File: src/rtl/sc_mul_rr_sched.sv
// Round-robin front end that time-shares a single stochastic-computing multiplier
// among NUM_REQ operand sources and returns each result tagged with its owner ID.
//
// state | meaning
// IDLE  | arbitrate; grant one requester and register its operands
// EVAL  | operands held on mul_a/mul_b while the wait counter runs down
// RESP  | captured result presented on the response channel until accepted
module sc_mul_rr_sched #(
    parameter int NUM_REQ = 4,
    parameter int ID_W    = 2,
    parameter int OP_W    = 6,
    parameter int RES_W   = 6,
    parameter int MUL_LAT = 1
) (
    input  logic                    clk,
    input  logic                    rst_n,
    input  logic [NUM_REQ-1:0]      req_valid,
    output logic [NUM_REQ-1:0]      req_ready,
    input  logic [NUM_REQ*OP_W-1:0] req_a,
    input  logic [NUM_REQ*OP_W-1:0] req_b,
    output logic [OP_W-1:0]         mul_a,
    output logic [OP_W-1:0]         mul_b,
    input  logic [RES_W-1:0]        mul_res,
    output logic                    rsp_valid,
    input  logic                    rsp_ready,
    output logic [ID_W-1:0]         rsp_id,
    output logic [RES_W-1:0]        rsp_data,
    output logic                    busy,
    output logic [15:0]             op_cnt
);

    typedef enum logic [1:0] {IDLE, EVAL, RESP} state_t;

    localparam logic [3:0]      LAT_M1   = 4'(MUL_LAT - 1);
    localparam logic [ID_W-1:0] LAST_RST = ID_W'(NUM_REQ - 1);

    state_t          state, state_nx;
    logic [ID_W-1:0] last;
    logic [ID_W-1:0] win_idx;
    logic            win_found;
    logic [3:0]      wait_cnt;
    logic [OP_W-1:0] sel_a, sel_b;

    // Search starts one past the previous winner so every holder gets a turn.
    always_comb begin
        logic [ID_W:0] idx;
        win_found = 1'b0;
        win_idx   = '0;
        idx       = '0;
        for (int k = 1; k <= NUM_REQ; k++) begin
            idx = {1'b0, last} + (ID_W+1)'(k);
            if (idx >= (ID_W+1)'(NUM_REQ))
                idx = idx - (ID_W+1)'(NUM_REQ);
            if (!win_found && req_valid[idx[ID_W-1:0]]) begin
                win_found = 1'b1;
                win_idx   = idx[ID_W-1:0];
            end
        end
    end

    always_comb begin
        sel_a = '0;
        sel_b = '0;
        for (int i = 0; i < NUM_REQ; i++) begin
            if (win_idx == ID_W'(i)) begin
                sel_a = req_a[i*OP_W +: OP_W];
                sel_b = req_b[i*OP_W +: OP_W];
            end
        end
    end

    always_ff @(posedge clk or negedge rst_n) begin
        if (!rst_n)
            state <= IDLE;
        else
            state <= state_nx;
    end

    always_comb begin
        state_nx  = state;
        req_ready = '0;
        case (state)
            IDLE: begin
                if (win_found) begin
                    req_ready = NUM_REQ'(1) << win_idx;
                    state_nx  = EVAL;
                end
            end
            EVAL: begin
                if (wait_cnt == 4'd0)
                    state_nx = RESP;
            end
            RESP: begin
                if (rsp_ready)
                    state_nx = IDLE;
            end
            default: state_nx = IDLE;
        endcase
    end

    always_ff @(posedge clk or negedge rst_n) begin
        if (!rst_n) begin
            mul_a     <= '0;
            mul_b     <= '0;
            rsp_id    <= '0;
            rsp_data  <= '0;
            rsp_valid <= 1'b0;
            op_cnt    <= '0;
            last      <= LAST_RST;
            wait_cnt  <= '0;
        end else begin
            case (state)
                IDLE: begin
                    if (win_found) begin
                        mul_a    <= sel_a;
                        mul_b    <= sel_b;
                        rsp_id   <= win_idx;
                        last     <= win_idx;
                        wait_cnt <= LAT_M1;
                    end
                end
                EVAL: begin
                    if (wait_cnt != 4'd0) begin
                        wait_cnt <= wait_cnt - 4'd1;
                    end else begin
                        rsp_data  <= mul_res;
                        rsp_valid <= 1'b1;
                    end
                end
                RESP: begin
                    if (rsp_ready) begin
                        rsp_valid <= 1'b0;
                        op_cnt    <= op_cnt + 16'd1;
                    end
                end
                default: ;
            endcase
        end
    end

    assign busy = (state != IDLE);

endmodule

File: config.mk
export PLATFORM = ihp-sg13g2
export DESIGN_NAME = sc_mul_rr_sched
export DESIGN_NICKNAME = d
export VERILOG_FILES = /design/src/rtl/sc_mul_rr_sched.sv
export SDC_FILE = /design/constraint.sdc
export NUM_CORES = 1
export LEC_CHECK = 0
export BUFFER_PORTS_ARGS = -buffer_cell sg13g2_buf_4
export CAP_MARGIN = 30
export CORE_MARGIN = 25
export CORE_UTILIZATION = 35
export CTS_BUF_LIST = sg13g2_buf_8 sg13g2_buf_16
export DETAILED_ROUTE_END_ITERATION = 10
export PLACE_DENSITY = 0.64
export SYNTH_ARGS = -nofsm -noshare
export SYNTH_HDL_FRONTEND = slang
export SYNTH_SLANG_ARGS = --single-unit
File: constraint.sdc
create_clock -name clk -period 2.3 [get_ports clk]
set_clock_uncertainty 0.05 [all_clocks]
set_input_delay 0.345 -clock clk [delete_from_list [all_inputs] [get_ports clk]]
set_output_delay 0.345 -clock clk [all_outputs]
set_load 0.01 [all_outputs]
File: ihp-sg13g2_excerpts/config.mk
# Some lines of ihp-sg13g2/config.mk
# The design's config.mk overrides what is set with ?=.
export DONT_USE_CELLS += \
sg13g2_lgcp_1 \
sg13g2_sighold \
sg13g2_slgcp_1 \
sg13g2_dfrbp_2
export MIN_ROUTING_LAYER    ?= Metal2
export MAX_ROUTING_LAYER    ?= Metal5
File: ihp-sg13g2_excerpts/tech.lef
# Some lines of ihp-sg13g2/lef/sg13g2_tech.lef
LAYER Metal2
  TYPE ROUTING ;
  DIRECTION VERTICAL ;
  PITCH 0.48 ;
  WIDTH 0.20 ;
END Metal2
LAYER Metal3
  TYPE ROUTING ;
  DIRECTION HORIZONTAL ;
  PITCH 0.42 ;
  WIDTH 0.20 ;
END Metal3
LAYER Metal4
  TYPE ROUTING ;
  DIRECTION VERTICAL ;
  PITCH 0.48 ;
  WIDTH 0.20 ;
END Metal4
LAYER Metal5
  TYPE ROUTING ;
  DIRECTION HORIZONTAL ;
  PITCH 0.42 ;
  WIDTH 0.20 ;
END Metal5
# Some lines of ihp-sg13g2/lef/sg13g2_stdcell.lef
SITE CoreSite
  CLASS CORE ;
  SIZE 0.48 BY 3.78 ;
END CoreSite
File: ihp-sg13g2_excerpts/setRC.tcl
# Some lines of ihp-sg13g2/setRC.tcl
# kohm/um and pF/um, for estimates until the routed wires are extracted.
set_layer_rc -layer Metal2 -resistance 2.53519E-03 -capacitance 1.69121E-04
set_layer_rc -layer Metal3 -resistance 1.54329E-03 -capacitance 1.82832E-04
set_layer_rc -layer Metal4 -resistance 6.31424E-04 -capacitance 1.66454E-04
set_layer_rc -layer Metal5 -resistance 6.84051E-04 -capacitance 8.57431E-05
set_wire_rc -signal -resistance 2.07259E-03 -capacitance 1.73072E-04
set_wire_rc -clock -resistance 2.48603E-03 -capacitance 1.44812E-04
File: ihp-sg13g2_excerpts/cells.lib
/* An excerpt, not the whole library; the values are those that the flow read. Cells: for some kinds
   of gate, the type with the most total area after synthesis (run 1). It also covers part of the
   worst setup path after layout (run 1). Some of that path's arcs have their delay table, in full.
   Other cells, attributes and tables are omitted. */
/* ihp-sg13g2/lib/sg13g2_stdcell_typ_1p20V_25C.lib */
library (sg13g2_stdcell_typ_1p20V_25C) {
  delay_model : table_lookup;
  capacitive_load_unit (1,pf);
  leakage_power_unit : "1pW";
  time_unit : "1ns";
  voltage_unit : "1V";
  nom_temperature : 25;
  nom_voltage : 1.2;
  operating_conditions (sg13g2_stdcell_typ_1p20V_25C) {
    process : 1;
    temperature : 25;
    voltage : 1.2;
  }
  lu_table_template (TIMING_DELAY_7x7ds1) {
    variable_1 : input_net_transition;
    variable_2 : total_output_net_capacitance;
  }
  cell (sg13g2_a221oi_1) {
    area : 14.5152;
    cell_leakage_power : 157.856;
    pin (Y) {
      direction : "output";
      function : "!((A1*A2)+(B1*B2)+C1)";
      max_capacitance : 0.3;
    }
    pin (A1) {
      direction : "input";
      capacitance : 0.00296655;
    }
    pin (A2) {
      direction : "input";
      capacitance : 0.00300247;
    }
    pin (B1) {
      direction : "input";
      capacitance : 0.00292453;
    }
    pin (B2) {
      direction : "input";
      capacitance : 0.00302059;
    }
    pin (C1) {
      direction : "input";
      capacitance : 0.0028559;
    }
  }
  cell (sg13g2_buf_4) {
    area : 14.5152;
    pin (X) {
      direction : "output";
      function : "A";
      max_capacitance : 1.2;
      timing () {
        related_pin : "A";
        timing_sense : positive_unate;
        timing_type : combinational;
        cell_fall (TIMING_DELAY_7x7ds1) {
          index_1 ("0.0186, 0.0966, 0.174, 0.3294, 0.6408, 1.263, 2.5074");
          index_2 ("0.001, 0.0936, 0.156, 0.2592, 0.432, 0.72, 1.2");
          values ( \
            "0.0624446, 0.126646, 0.162059, 0.219971, 0.3164, 0.47678, 0.744084", \
            "0.0998451, 0.165055, 0.200625, 0.258456, 0.354944, 0.515315, 0.782426", \
            "0.124525, 0.191821, 0.227359, 0.285247, 0.381483, 0.541902, 0.809068", \
            "0.159644, 0.231784, 0.267445, 0.325087, 0.421314, 0.581694, 0.848629", \
            "0.206049, 0.287523, 0.324136, 0.381138, 0.476863, 0.636349, 0.903047", \
            "0.260422, 0.356317, 0.393672, 0.451581, 0.546171, 0.704788, 0.970741", \
            "0.316414, 0.433542, 0.476436, 0.536923, 0.632485, 0.792146, 1.05667" \
          );
        }
      }
    }
    pin (A) {
      direction : "input";
      capacitance : 0.00370215;
    }
  }
  cell (sg13g2_dfrbpq_1) {
    area : 48.9888;
    cell_leakage_power : 510.516;
    pin (Q) {
      direction : "output";
      function : "IQ";
      max_capacitance : 0.3;
    }
    pin (CLK) {
      direction : "input";
      capacitance : 0.00276968;
    }
    pin (D) {
      direction : "input";
      capacitance : 0.00141962;
    }
    pin (RESET_B) {
      direction : "input";
      capacitance : 0.00508666;
    }
    ff (IQ,IQN) {
      clear : "RESET_B'";
      clocked_on : "CLK";
      next_state : "D";
    }
  }
  cell (sg13g2_mux2_1) {
    area : 18.144;
    cell_leakage_power : 246.339;
    pin (X) {
      direction : "output";
      function : "(!S*A0)+(S*A1)";
      max_capacitance : 0.3;
    }
    pin (A0) {
      direction : "input";
      capacitance : 0.00278055;
    }
    pin (A1) {
      direction : "input";
      capacitance : 0.00288461;
    }
    pin (S) {
      direction : "input";
      capacitance : 0.00505031;
    }
  }
  cell (sg13g2_nand3b_1) {
    area : 12.7008;
    pin (Y) {
      direction : "output";
      function : "!(!A_N*B*C)";
      max_capacitance : 0.3;
      timing () {
        related_pin : "A_N";
        timing_sense : positive_unate;
        timing_type : combinational;
        cell_fall (TIMING_DELAY_7x7ds1) {
          index_1 ("0.0186, 0.0966, 0.174, 0.3294, 0.6408, 1.263, 2.5074");
          index_2 ("0.001, 0.0234, 0.039, 0.0648, 0.108, 0.18, 0.3");
          values ( \
            "0.0761481, 0.214057, 0.307378, 0.461502, 0.71923, 1.14883, 1.86472", \
            "0.107709, 0.245637, 0.339225, 0.493611, 0.751407, 1.18122, 1.89755", \
            "0.127132, 0.265134, 0.35891, 0.513288, 0.772956, 1.2013, 1.91731", \
            "0.155041, 0.292877, 0.386609, 0.541097, 0.799201, 1.22905, 1.94541", \
            "0.192686, 0.330485, 0.424028, 0.578499, 0.836764, 1.26663, 1.98261", \
            "0.239366, 0.381156, 0.473999, 0.627672, 0.88559, 1.31557, 2.03175", \
            "0.293573, 0.447047, 0.540555, 0.693723, 0.950757, 1.38022, 2.09688" \
          );
        }
      }
    }
    pin (A_N) {
      direction : "input";
      capacitance : 0.00222256;
    }
    pin (B) {
      direction : "input";
      capacitance : 0.00297309;
    }
    pin (C) {
      direction : "input";
      capacitance : 0.00298984;
    }
  }
  cell (sg13g2_xnor2_1) {
    area : 14.5152;
    cell_leakage_power : 194.767;
    pin (Y) {
      direction : "output";
      function : "!(A^B)";
      max_capacitance : 0.3;
    }
    pin (A) {
      direction : "input";
      capacitance : 0.00562179;
    }
    pin (B) {
      direction : "input";
      capacitance : 0.00508831;
    }
  }
}
### After elaboration in Yosys (flattened, before gate mapping)

Index checks and enable logic that the tools add are counted.

| storage, ports and cells | value |
|---|---|
| register bits | 45 |
| bits of input ports | 61 |
| output and inout bits | 42 |
| logic and storage cells | 98 |

| operators by class | value |
|---|---|
| add/subtract/negate cells | 10 |
| order comparisons | 8 |
| equal/unequal tests | 10 |
| shifts and indexed selects | 1 |
| multiplexer cells | 40 |
| bitwise logic cells | 1 |
| reductions and logical operators | 19 |

Operators with widths:

| kind | count |
|---|---|
| 6-bit 2-to-1 mux | 8 |
| 2-bit 2-to-1 mux | 11 |
| 16-bit by 1-bit adder with 16-bit output, second input constant | 1 |
| 4-bit 2-to-1 mux | 4 |
| 3-bit >= comparator, second input constant | 4 |
| 2-bit by 3-bit < comparator with 1-bit output, second input constant | 4 |
| 1-bit 2-to-1 mux | 10 |
| 2-bit != test, second input constant | 5 |
| 3-bit AND reduction | 3 |
| 1-bit binary-select mux with 2-bit select | 4 |
| 4-bit case mux with 2 select lines | 1 |
| 2-bit by 1-bit subtractor with 2-bit output, second input constant | 4 |
| 2-bit by 2-bit adder with 3-bit output, second input constant | 2 |
| 2-bit equality test, second input constant | 3 |
| 2-bit case mux with 3 select lines | 1 |
| 2-bit AND reduction | 3 |
| 2-bit nonzero test | 3 |
| 2-bit by 1-bit equality test with 1-bit output, second input constant | 2 |
| 2-bit logical NOT | 2 |
| 4-bit logical NOT | 1 |
| 4-bit nonzero test | 1 |
| 1-bit by 2-bit << shifter with 4-bit output, first input constant | 1 |
| 4-bit by 1-bit subtractor with 4-bit output, second input constant | 1 |
| 2-bit by 1-bit adder with 3-bit output, second input constant | 1 |
| other kinds (5) | 9 |

### Longest topological paths before layout

Gate-level depths: netlist (run 1).

| depth | value |
|---|---|
| word-level depth | 20 |
| depth in mapped cells | 7 |
| mapped depth without buffers | 5 |

### Least setup slack after synthesis (run 1)

OpenSTA, ideal clock, no wires.

| path | value |
|---|---|
| path kind | input to output |
| from | input port req_valid[1] |
| to | output port req_ready[3] |
| arrival | 1137 ps |
| required time | 1905 ps |
| setup slack | 768 ps |
| stages | 7 |
| path buffers | 2 |
| cells stage by stage | and2_1 a21oi_1 and2_1 and2_1 buf_1 buf_2 nor2b_1 |

| between the ends | value |
|---|---|
| longest elaborated chain between the ends | 15 |
| elaborated cells between the ends (all ways) | 25 |
| those cells by class | 1 x shift; 18 x mux; 6 x reduce/logical |

Ends and longest elaborated chain:

| element | line | RTL |
|---|---|---|
| start: declaration | 17 | `input logic [NUM_REQ-1:0] req_valid,` |
| 1-bit binary-select mux with 2-bit select | 54 | `if (!win_found && req_valid[idx[ID_W-1:0]]) begin` |
| 1-bit 2-to-1 mux (implied by the code) | 54 |  |
| 1-bit 2-to-1 mux | 54 |  |
| 1-bit logical NOT | 54 |  |
| 1-bit logical AND | 54 |  |
| 1-bit 2-to-1 mux | 54 |  |
| 1-bit logical NOT | 54 |  |
| 1-bit logical AND | 54 |  |
| 1-bit 2-to-1 mux | 54 |  |
| 1-bit logical NOT | 54 |  |
| 1-bit logical AND | 54 |  |
| 2-bit 2-to-1 mux | 54 |  |
| 1-bit by 2-bit << shifter with 4-bit output | 85 | `req_ready = NUM_REQ'(1) << win_idx;` |
| 4-bit 2-to-1 mux (*) | 84 | `if (win_found) begin` |
| 4-bit 2-to-1 mux (*) | 82 | `case (state)` |
| end: declaration | 18 | `output logic [NUM_REQ-1:0] req_ready,` |

Mark *: on every way between the ends. The rest lies on a longest branch, timed or not. The select of a mux whose other input is x is not followed.

### Worst setup path after layout (run 1)

| path | value |
|---|---|
| from | input port req_valid[1] |
| to | output port req_ready[2] |

Same word-level chain as after synthesis.

### Cells and area after synthesis (run 1), for the excerpt's cell types

Instances and area:

| cell type | count | total area (um^2) |
|---|---|---|
| dfrbpq_1 | 45 | 2204.5 |
| a221oi_1 | 24 | 348.4 |
| mux2_1 | 19 | 344.7 |
| xnor2_1 | 13 | 188.7 |
| nand3b_1 | 2 | 25.4 |
| buf_4 | 1 | 14.5 |
| types not in the excerpt (20) | 137 | 1105.0 |
| all cells | 241 | 4231.2 |

### Worst setup path after layout (run 1), arc by arc

Loads are pin plus wire capacitance. Wire resistance can move a delay away from a plain table lookup.

| start of the path | value |
|---|---|
| path kind | input to output |
| input arrival | 0.3450 ns |

Arc by arc:

| cell type | arc | transitions | input wire delay (ns) | slew at the input (ns) | fanout | load (pF) | arc delay (ns) |
|---|---|---|---|---|---|---|---|
| buf_4 | A to X | fall to fall | 0.0001 | 0.0001 | 4 | 0.0135 | 0.0622 |
| and2_1 | B to X | fall to fall | 0.0000 | 0.0243 | 2 | 0.0066 | 0.0782 |
| nand3b_1 | A_N to Y | fall to fall | 0.0000 | 0.0307 | 1 | 0.0036 | 0.0970 |
| a21oi_1 | A1 to Y | fall to rise | 0.0000 | 0.0586 | 5 | 0.0197 | 0.1730 |
| buf_2 | A to X | rise to rise | 0.0003 | 0.1846 | 7 | 0.0290 | 0.1646 |
| buf_1 | A to X | rise to rise | 0.0004 | 0.0722 | 8 | 0.0417 | 0.1894 |
| and2_1 | A to X | rise to rise | 0.0007 | 0.1750 | 1 | 0.0045 | 0.1307 |
| buf_4 | A to X | rise to rise | 0.0000 | 0.0365 | 1 | 0.0175 | 0.0938 |

| at the end point | value |
|---|---|
| arrival | 1.3356 ns |
| required time | 1.9050 ns |
| setup slack | 0.5694 ns |

==> flow_metrics.py, run 1 <==
metrics = {
    "run_status": {
        "status": "finished clean",
    },
    "grt": {
        "grt_pass1_wl_um": 16460,
        "grt_max_degree": 9,
        "first_global_vias": 2309,
        "antenna_found_initial": 0,
        "groute.usage.overall_pct": 5.879,
        "overflow": 0,
    },
    "floorplanning": {
        "num_rows": 28,
        "taps": 0,
        "die_h_um": 160.0,
        "start_util_pct": 36.53,
        "ios": 103,
        "core_um2": 11580,
        "die_area_um2": 25580,
        "die_x_um": 160.0,
    },
    "timing": {
        "worst_pin_slew_ns": 0.2984,
        "period_minus_slack_ns": 1.731,
        "max_freq_mhz": 577.8,
        "max_slew_margin_pct": 88.10,
        "finalSetupViolations": 0,
        "fin_crit_sh_pct": 75.24,
        "slew_violations": 0,
        "setup-tns-final_ns": 0,
        "grt_setup_unrepaired": "false",
        "hold_viol": 0,
        "drv_fanout": 0,
        "hold_slack_ns": 0.2319,
    },
    "drt": {
        "num_vias": 2077,
        "first_pass_iters": 5,
        "drtAntennaViolNets": 0,
        "routed_via_density": 5.675,
        "drc_errors": 0,
        "wl_per_cell_um": 29.18,
        "dr.first_iter.drc_count": 97,
        "wirelength_um": 10680,
    },
    "final_layout": {
        "drive_gt1_share_pct": 30.87,
        "stdcell_area_um2": 6011,
        "nNetsFinal": 426,
        "area_growth_pct": 42.07,
        "diodes": 0,
    },
    "pwr": {
        "leakagePower_nw": 393.6,
        "ir_worst_vdd_uv": 9151,
        "p_per_area_nw_per_um2": 524.3,
    },
    "place": {
        "dp_hpwl_um": 8995,
        "placed_cell_area_um2": 5782,
        "gp_congestion": 0.5817,
        "portBuffers": 102,
    },
    "clocking": {
        "cts_tree": "built",
        "cts_resized": 0,
        "cts-root-buf": "buf_8",
        "cts_max_path_buffers": 2,
        "cts_sinks": 45,
        "clk_pin_slew_worst_paths_ns": 0.03,
        "cts_hold_buf": 0,
        "cts_buffers": 9,
        "cts_htree_levels": 3,
        "postCtsSetupBuffers": 0,
        "clock_latency_ns": 0.17,
    },
    "setup_path": {
        "cp_top_family": "buffers and inverters",
        "r2r_cells": 8,
        "worstSetupPathType": "in2out",
        "crit_chain": "buf_4 -> and2_1 -> nand3b_1 -> a21oi_1 -> buf_2 -> buf_1 -> and2_1 -> buf_4",
        "timing.rr.start": "last[0]",
        "end_kind": "output pin",
        "cp_max_fo": 8,
        "start_kind": "input pin",
        "cp.arrival_ns": 1.34,
        "cp-endpoint": "req_ready[2]",
        "ff2ff_setup_slack_ns": 0.82,
        "r2r_end": "mul_b[2]",
        "worstSetupStartpoint": "req_valid[1]",
        "crit_cells": 8,
        "crit_buf_inv": 4,
        "cpPeakStageDelay_ns": 0.19,
        "cpMaxStageDelayCell": "buf_1",
        "cp.required_ns": 1.90,
    },
    "synth": {
        "yosysSeqAreaShare_pct": 52.10,
        "synth_cell_types": 26,
        "synth_fp_nets": 302,
        "synth_seq_cells": 45,
        "synth.avg_cell_area_um2": 17.56,
        "postSynthCellCount": 241,
        "syn_area_um2": 4231,
        "ys_warn_count": 1,
        "ys_dominant_reg_cell": "dfrbpq_1",
    },
    "hold_path": {
        "min_from": "op_cnt[15]",
        "hp-class": "reg2reg",
    },
    "run": {
        "max_cap_violations": 0,
    },
}
==> area by class of cell <==
type	instances	area (um2)
repair buffers	125	1649
flip-flops and latches	45	2205
multi-input cells	152	1755
inverters	32	174.2
clock buffers	9	212.3
fillers	652	5572
clock inverters	3	16.33
==> state kept, by name, summed over array words and instances, names as in the netlist <==
signal / count
rsp_id: 2
wait_cnt: 4
rsp_data: 6
op_cnt: 16
state: 2
mul_b: 6
rsp_valid: 1
mul_a: 6
last: 2
==> per-stage QoR <==
step,power (mW),utilization (%),worst slack [ns],std cells
finish,3.152,51.90,0.5694,366
global placement,2.677,49.92,0.5781,354
floorplan,2.135,-,0.7683,241
detailed placement,2.691,49.92,0.5517,354
CTS,3.187,51.90,0.5541,366
global route,3.347,51.90,0.4262,366
==> Yosys cell counts, drive strengths merged, types with 3 or more instances <==
master	count	area, um2
inv	32	174.2
dfrbpq	45	2204
nand2	12	87.09
a221oi	24	348.4
or2	3	27.22
xnor2	13	188.7
o21ai	5	45.36
nand2b	17	154.2
nor4	3	43.55
nor3	4	36.29
nor2	21	152.4
nand3	7	63.50
mux2	19	344.7
xor2	4	58.06
a21oi	4	36.29
buf	12	97.98
and2	8	72.58
==> per-layer routing <==
metal   up-vias  track usage (%)  routed length, um
Metal5        -                0                  0
Metal4        0           0.3490                254
Metal3       32            10.17               5200
Metal2      939            13.35               5227
Metal1     1106                -                  -
==> worst min-delay path by stage <==
stage	end	cells past startpoint
finish	op_cnt[15]	1
global route	op_cnt[15]	1
CTS	op_cnt[15]	1
detailed placement	op_cnt[15]	1
global placement	op_cnt[15]	1
floorplan	wait_cnt[3]	2
==> power by group <==
group / internal, mW / total (mW) / switching (mW)
clock: 0.291 / 0.488 / 0.197
sequential: 1.42 / 1.54 / 0.114
combinational: 0.609 / 1.13 / 0.517
total: 2.32 / 3.15 / 0.828
==> kinds of logic (layout without fill, tap and decap cells) <==
logic type	Yosys count	count (layout)	synth area share, %
compound gates	34	34	10.46
xor+xnor	17	17	5.832
buf+inv	44	169	6.432
flops	45	45	52.10
mux	19	19	8.148
simple gates	82	82	17.02
==> cell usage in the layout, fill, tap and decap left out <==
| cell | n |
|---|---|
| a21o_1 | 1 |
| xor2_1 | 4 |
| or4_1 | 1 |
| buf_2 | 1 |
| nor4_2 | 1 |
| nand3b_1 | 2 |
| nand4_1 | 2 |
| or2_1 | 3 |
| inv_1 | 35 |
| and2_1 | 8 |
| nor2b_1 | 1 |
| buf_1 | 22 |
| o21ai_1 | 5 |
| a21oi_1 | 4 |
| buf_8 | 9 |
| mux2_1 | 19 |
| dfrbpq_1 | 45 |
| nor2_1 | 21 |
| xnor2_1 | 13 |
| buf_4 | 102 |
| nand3_1 | 7 |
| nor3_1 | 4 |
| nor4_1 | 2 |
| nand2b_1 | 17 |
| nand2_1 | 12 |
| or3_1 | 1 |
| a221oi_1 | 24 |
(Power assumes the default switching activity.)
==> inputs of run 2 (changes only) <==
Settings changed: ABC_AREA from default to 1.
Clock period 2.3 ns to 1.7 ns, I/O delays scaled along.
==> run 2 against run 1 <==
Compared with the run above:
- first-iteration DRC count is 62% higher
- global-route usage is 0.075 points lower
- power is 82% higher
- combinational power grew to 2.6 times the previous value
- critical path depth is 4 higher
- flip-flop and latch count stayed put
- utilization is 0.84 points higher
- final area is 7.5% higher
- synthesized area is 4.6% higher
- clock-buffer cell count stayed put
- sequential share of layout area is 2.5 points lower
- critical endpoint is now req_ready[3]
- largest power group is now combinational logic
==> flow_metrics.py, run 2 <==
metrics = {
    "synth": {
        "ys_dominant_reg_cell": "dfrbpq_1",
        "synth_common_cells": "nor2_1, nand2_1, dfrbpq_1",
        "synth.avg_cell_area_um2": 14.46,
        "syn_area_um2": 4425,
        "yosysTopAreaCell": "dfrbpq_1",
        "yosysSeqAreaShare_pct": 49.82,
        "synth_seq_cells": 45,
        "ys_warn_count": 1,
        "yosys-top-cells-area": "dfrbpq_1, nor2_1, nand2_1",
        "synth_fp_nets": 367,
        "postSynthCellCount": 306,
        "synth_top_area_share_pct": 49.82,
        "synth.most_common_cell": "nor2_1",
        "synth_cell_types": 22,
    },
    "final_layout": {
        "diodes": 0,
        "top_register": "op_cnt",
        "nNetsFinal": 503,
        "final_cell_mix": "buf_4, nor2_1, dfrbpq_1, nand2_1, nand3_1",
        "area_growth_pct": 46.08,
        "fill_cells": 691,
        "layout_commonest_cell": "buf_4",
        "drive_gt1_share_pct": 32.73,
        "largest_reg_flops": 16,
        "final_cells": 443,
    },
    "timing": {
        "grt_setup_unrepaired": "true",
        "hold_viol": 0,
        "finalSetupViolations": 0,
        "max_slew_margin_pct": 84.73,
        "drv_fanout": 0,
        "fin_crit_sh_pct": 97.03,
        "slew_violations": 0,
        "period_minus_slack_ns": 1.650,
        "worst_pin_slew_ns": 0.3828,
        "max_freq_mhz": 606.2,
    },
    "setup_path": {
        "cpMaxStageDelayCell": "dfrbpq_2",
        "crit_chain": "buf_8 -> nor2_2 -> nand2b_1 -> nor2_1 -> nor2_1 -> nand2_2 -> nand3_1 -> nand2_2 -> buf_8 -> buf_16 -> nor3_2 -> buf_4",
        "start_kind": "register",
        "end_kind": "output pin",
        "cp.arrival_ns": 1.34,
        "worstSetupPathType": "reg2out",
        "cpPeakStageDelay_ns": 0.20,
        "cp.required_ns": 1.39,
        "cp_max_fo": 8,
    },
    "clocking": {
        "clock_latency_ns": 0.17,
        "cts_hold_buf": 0,
        "clk_pin_slew_worst_paths_ns": 0.03,
        "cts_htree_levels": 3,
        "cts-root-buf": "buf_8",
        "cts_tree": "built",
        "cts_sinks": 45,
        "cts_max_path_buffers": 2,
        "cts_buffers": 9,
    },
    "grt": {
        "first_global_vias": 2422,
        "grt_pass1_wl_um": 16710,
        "overflow": 0,
        "grt_max_degree": 9,
        "groute.usage.overall_pct": 5.803,
        "antenna_found_initial": 0,
    },
    "drt": {
        "drc_errors": 0,
        "wl_per_cell_um": 25.34,
        "drtAntennaViolNets": 0,
        "dr_wl_metal3_um": 4388,
        "metal2_length_um": 6719,
        "routed_via_density": 5.262,
        "route.metal4.wl_um": 118,
        "num_vias": 2331,
        "first_pass_iters": 4,
        "wirelength_um": 11230,
        "dr.first_iter.drc_count": 157,
    },
    "floorplanning": {
        "die_h_um": 162.4,
        "taps": 0,
        "num_rows": 29,
        "core_um2": 12260,
        "die_x_um": 162.4,
        "ios": 103,
        "die_area_um2": 26390,
        "start_util_pct": 36.10,
    },
    "place": {
        "gp_congestion": 0.5576,
        "post-place-cells": 427,
        "portBuffers": 102,
        "dp_hpwl_um": 9391,
    },
    "pwr": {
        "ir_worst_vdd_uv": 9539,
        "fin_total_pwr_mw": 5.748,
        "leakagePower_nw": 413.7,
        "p_per_area_nw_per_um2": 889.1,
    },
    "hold_path": {
        "hp-class": "in2reg",
    },
    "run": {
        "max_cap_violations": 0,
    },
    "run_status": {
        "status": "finished clean",
    },
}
-- run 2: cells by family (layout without fill, tap and decap cells) --
family                    Yosys count  after routing  synth area share (%)
muxes                               6              6                 2.460
and+or+nand+nor                   179            179                 32.84
AOI/OAI and AO/OA                  27             27                 5.781
DFF                                45             45                 49.82
xor gates and xnor gates           11             11                 3.608
buffers and inverters              38            175                 5.494
-- run 2: timing repair --
action	4_1_cts	5_1_grt
hold endpoints to repair	0	0
pin swaps	0	11
gates resized for setup	7	21
setup endpoints to repair	4	11
setup buffers	1	3
-- run 2: report_power, final --
part | switching [mW] | internal (mW)
Sequential | 0.163 | 1.98
Clock | 0.266 | 0.394
Combinational | 1.51 | 1.43
-- run 2: metrics by stage --
step | utilization [%] | instance area (um2) | setup slack [ns] | hold WS, ns | setup TNS (ns)
CTS | 51.71 | 6340 | 0.004936 | 0.1995 | 0
detailed placement | 49.50 | 6069 | 0.05322 | 0.2246 | 0
floorplan | - | 4425 | 0.2632 | 0.2107 | 0
global route | 52.73 | 6465 | -0.05617 | 0.2047 | -0.2193
finish | 52.73 | 6465 | 0.05049 | 0.1986 | 0
global placement | 49.50 | 6069 | 0.07293 | 0.2229 | 0
-- run 2: worst paths after layout --
path                                   from           end  slack [ns]  cells after the start
worst max-delay path                last[0]  req_ready[3]        0.05                     12
worst min-delay path              rsp_ready      state[1]        0.20                      2
worst max register to register      last[0]      mul_b[5]        0.14                     13
worst min register to register  wait_cnt[3]   wait_cnt[3]        0.23                      2
max in group asynchronous             rst_n     op_cnt[9]        0.85                      3
min in group asynchronous             rst_n      mul_a[4]        0.23                      1
-- run 2: worst max-delay path, delay by kind of cell (launching register included) --
| kind | cells | cell delay [ns] |
|---|---|---|
| buffers and inverters | 4 | 0.38 |
| DFF | 1 | 0.20 |
| and+or+nand+nor | 8 | 0.59 |
-- run 2: layout make-up --
class	instances	area [um2]	area share, %
clock buffers	9	212.3	3.284
clock inverters	3	16.33	0.2526
inverters	27	156.0	2.414
multi-input cells	223	2052	31.74
flip-flops and latches	45	2208	34.16
repair buffers	136	1820	28.15
-- run 2: per-layer routing --
metal   share of wire, %  up-vias  global-route usage, %
Metal1                 -     1287                      -
Metal2                60     1020                  15.62
Metal3                39       24                  8.420
Metal4               1.1        0                      0
Metal5                 0        -                      0
==> inputs of run 3 (changes only) <==
Settings changed: CORE_ASPECT_RATIO from default to 1.4.
==> run 3 against run 2 <==
Compared with the run above:
- critical path depth down 1
- power decreased by 0.21%
- worst hold slack worse by 0.0053 ns
- largest power group unchanged
- largest cell class unchanged
- final area decreased by 0.14%
- via count rose by 2.4%
- critical path type unchanged
- sequential power about the same
- critical endpoint is now req_ready[1]
- sequential share of layout area about the same
- flip-flop and latch count unchanged
- global-route usage up 0.075 points
- register-to-register slack got worse by 0.05 ns
- clock-buffer cell count stayed put
==> flow_metrics.py, run 3 (synthesis gave the netlist of run 2 again) <==
metrics = {
    "run_status": {
        "status": "finished clean",
    },
    "place": {
        "gp_congestion": 0.5592,
        "placed_cell_area_um2": 6031,
        "post-place-cells": 426,
        "dp_hpwl_um": 9767,
        "portBuffers": 102,
        "post-place-ws_ns": -0.05305,
    },
    "pwr": {
        "fin_total_pwr_mw": 5.735,
        "leakagePower_nw": 396.8,
        "p_per_area_nw_per_um2": 888.4,
        "ir_worst_vdd_uv": 6594,
    },
    "timing": {
        "max_slew_margin_pct": 84.28,
        "fin_crit_sh_pct": 99.26,
        "slew_violations": 0,
        "grt_setup_unrepaired": "true",
        "finalSetupViolations": 0,
        "hold_viol": 0,
        "max_freq_mhz": 592.6,
        "period_minus_slack_ns": 1.687,
        "hold_slack_ns": 0.1933,
        "drv_fanout": 0,
        "setup_slack_ns": 0.01259,
        "worst_pin_slew_ns": 0.3942,
    },
    "grt": {
        "first_global_vias": 2515,
        "grt_max_degree": 9,
        "groute.usage.overall_pct": 5.878,
        "grt_pass1_wl_um": 17150,
        "antenna_found_initial": 0,
        "overflow": 0,
    },
    "final_layout": {
        "nNetsFinal": 507,
        "final_cells": 447,
        "final_cell_mix": "buf_4, nor2_1, dfrbpq_1, nand2_1, nand3_1",
        "drive_gt1_share_pct": 32.21,
        "largest_reg_flops": 16,
        "fill_cells": 737,
        "layout_commonest_cell": "buf_4",
        "stdcell_area_um2": 6456,
        "top_register": "op_cnt",
        "diodes": 0,
        "area_growth_pct": 45.88,
    },
    "drt": {
        "num_vias": 2386,
        "wirelength_um": 11600,
        "drc_errors": 0,
        "first_pass_iters": 4,
        "drtAntennaViolNets": 0,
        "routed_via_density": 5.338,
        "dr_wl_metal3_um": 5388,
        "metal2_length_um": 6080,
        "route.metal4.wl_um": 132,
        "dr.first_iter.drc_count": 103,
        "wl_per_cell_um": 25.95,
    },
    "clocking": {
        "cts_buffers": 9,
        "clock_latency_ns": 0.17,
        "cts_tree": "built",
        "cts_max_path_buffers": 2,
        "cts_hold_buf": 0,
        "cts_sinks": 45,
        "cts_htree_levels": 3,
        "clk_pin_slew_worst_paths_ns": 0.03,
        "cts-root-buf": "buf_8",
    },
    "run": {
        "max_cap_violations": 0,
    },
    "setup_path": {
        "cp_max_fo": 8,
        "cp.required_ns": 1.39,
        "end_kind": "output pin",
        "cp.arrival_ns": 1.38,
        "cpPeakStageDelay_ns": 0.22,
        "cpMaxStageDelayCell": "dfrbpq_2",
        "worstSetupPathType": "reg2out",
        "crit_chain": "buf_8 -> nor2_1 -> nand2b_2 -> nand2_1 -> nor2_1 -> nand2b_1 -> nand3_1 -> nand2_2 -> buf_8 -> nor3_2 -> buf_4",
        "start_kind": "register",
    },
    "floorplanning": {
        "ios": 103,
        "die_h_um": 183.0,
        "core_um2": 12150,
        "taps": 0,
        "start_util_pct": 36.41,
        "die_x_um": 145.0,
        "die_area_um2": 26550,
        "num_rows": 34,
    },
    "hold_path": {
        "hp-class": "in2reg",
    },
}
## run 3: path summary, 6_finish.rpt
kind / start / slack [ns] / cells after the start / end
setup reg to reg: last[0] / 0.09 / 14 / mul_a[4]
hold / removal: rsp_ready / 0.19 / 2 / state[1]
max in group asynchronous: rst_n / 0.86 / 3 / op_cnt[14]
setup / recovery: last[0] / 0.01 / 11 / req_ready[1]
min in group asynchronous: rst_n / 0.24 / 1 / rsp_data[1]
hold reg to reg: op_cnt[15] / 0.23 / 1 / op_cnt[15]
## run 3: stage by stage
stage	setup TNS, ns	utilization (%)
2_1_floorplan	0	-
3_3_place_gp	0	49.63
3_5_place_dp	-0.05305	49.63
4_1_cts	0	52.15
5_1_grt	-0.7017	53.12
6_report	0	53.12
## run 3: per-layer routing
metal   up-vias  global-route usage, %  part of all wire, %
Metal3       37                  9.758                   46
Metal4        0                      0                  1.1
Metal5        -                      0                    0
Metal2     1054                  14.26                   52
Metal1     1295                      -                    -
## run 3: final cells by class
type / instances / area, um2 / area share, %
clock buffer: 9 / 212.3 / 3.288
inverter: 27 / 154.2 / 2.389
clock inverter: 3 / 16.33 / 0.2530
timing repair buffer: 140 / 1823 / 28.25
sequential: 45 / 2208 / 34.20
multi-input combinational: 223 / 2041 / 31.62
## run 3: power by group
group | switching, mW | internal, mW
logic | 1.53 | 1.40
clock network | 0.255 | 0.394
registers | 0.172 | 1.98
total | 1.96 | 3.78
## run 3: critical path: cells and delay by family (launching register included)
family                 cells  cell delay (ns)
buffers and inverters      3             0.32
flip-flops                 1             0.22
AND/OR/NAND/NOR            8             0.67
## run 3: what timing repair did
action	in CTS	in global routing
setup buffers	6	3
resized for setup	8	23
endpoints found under the setup margin	5	16
gates cloned	0	0
pin swaps	2	5
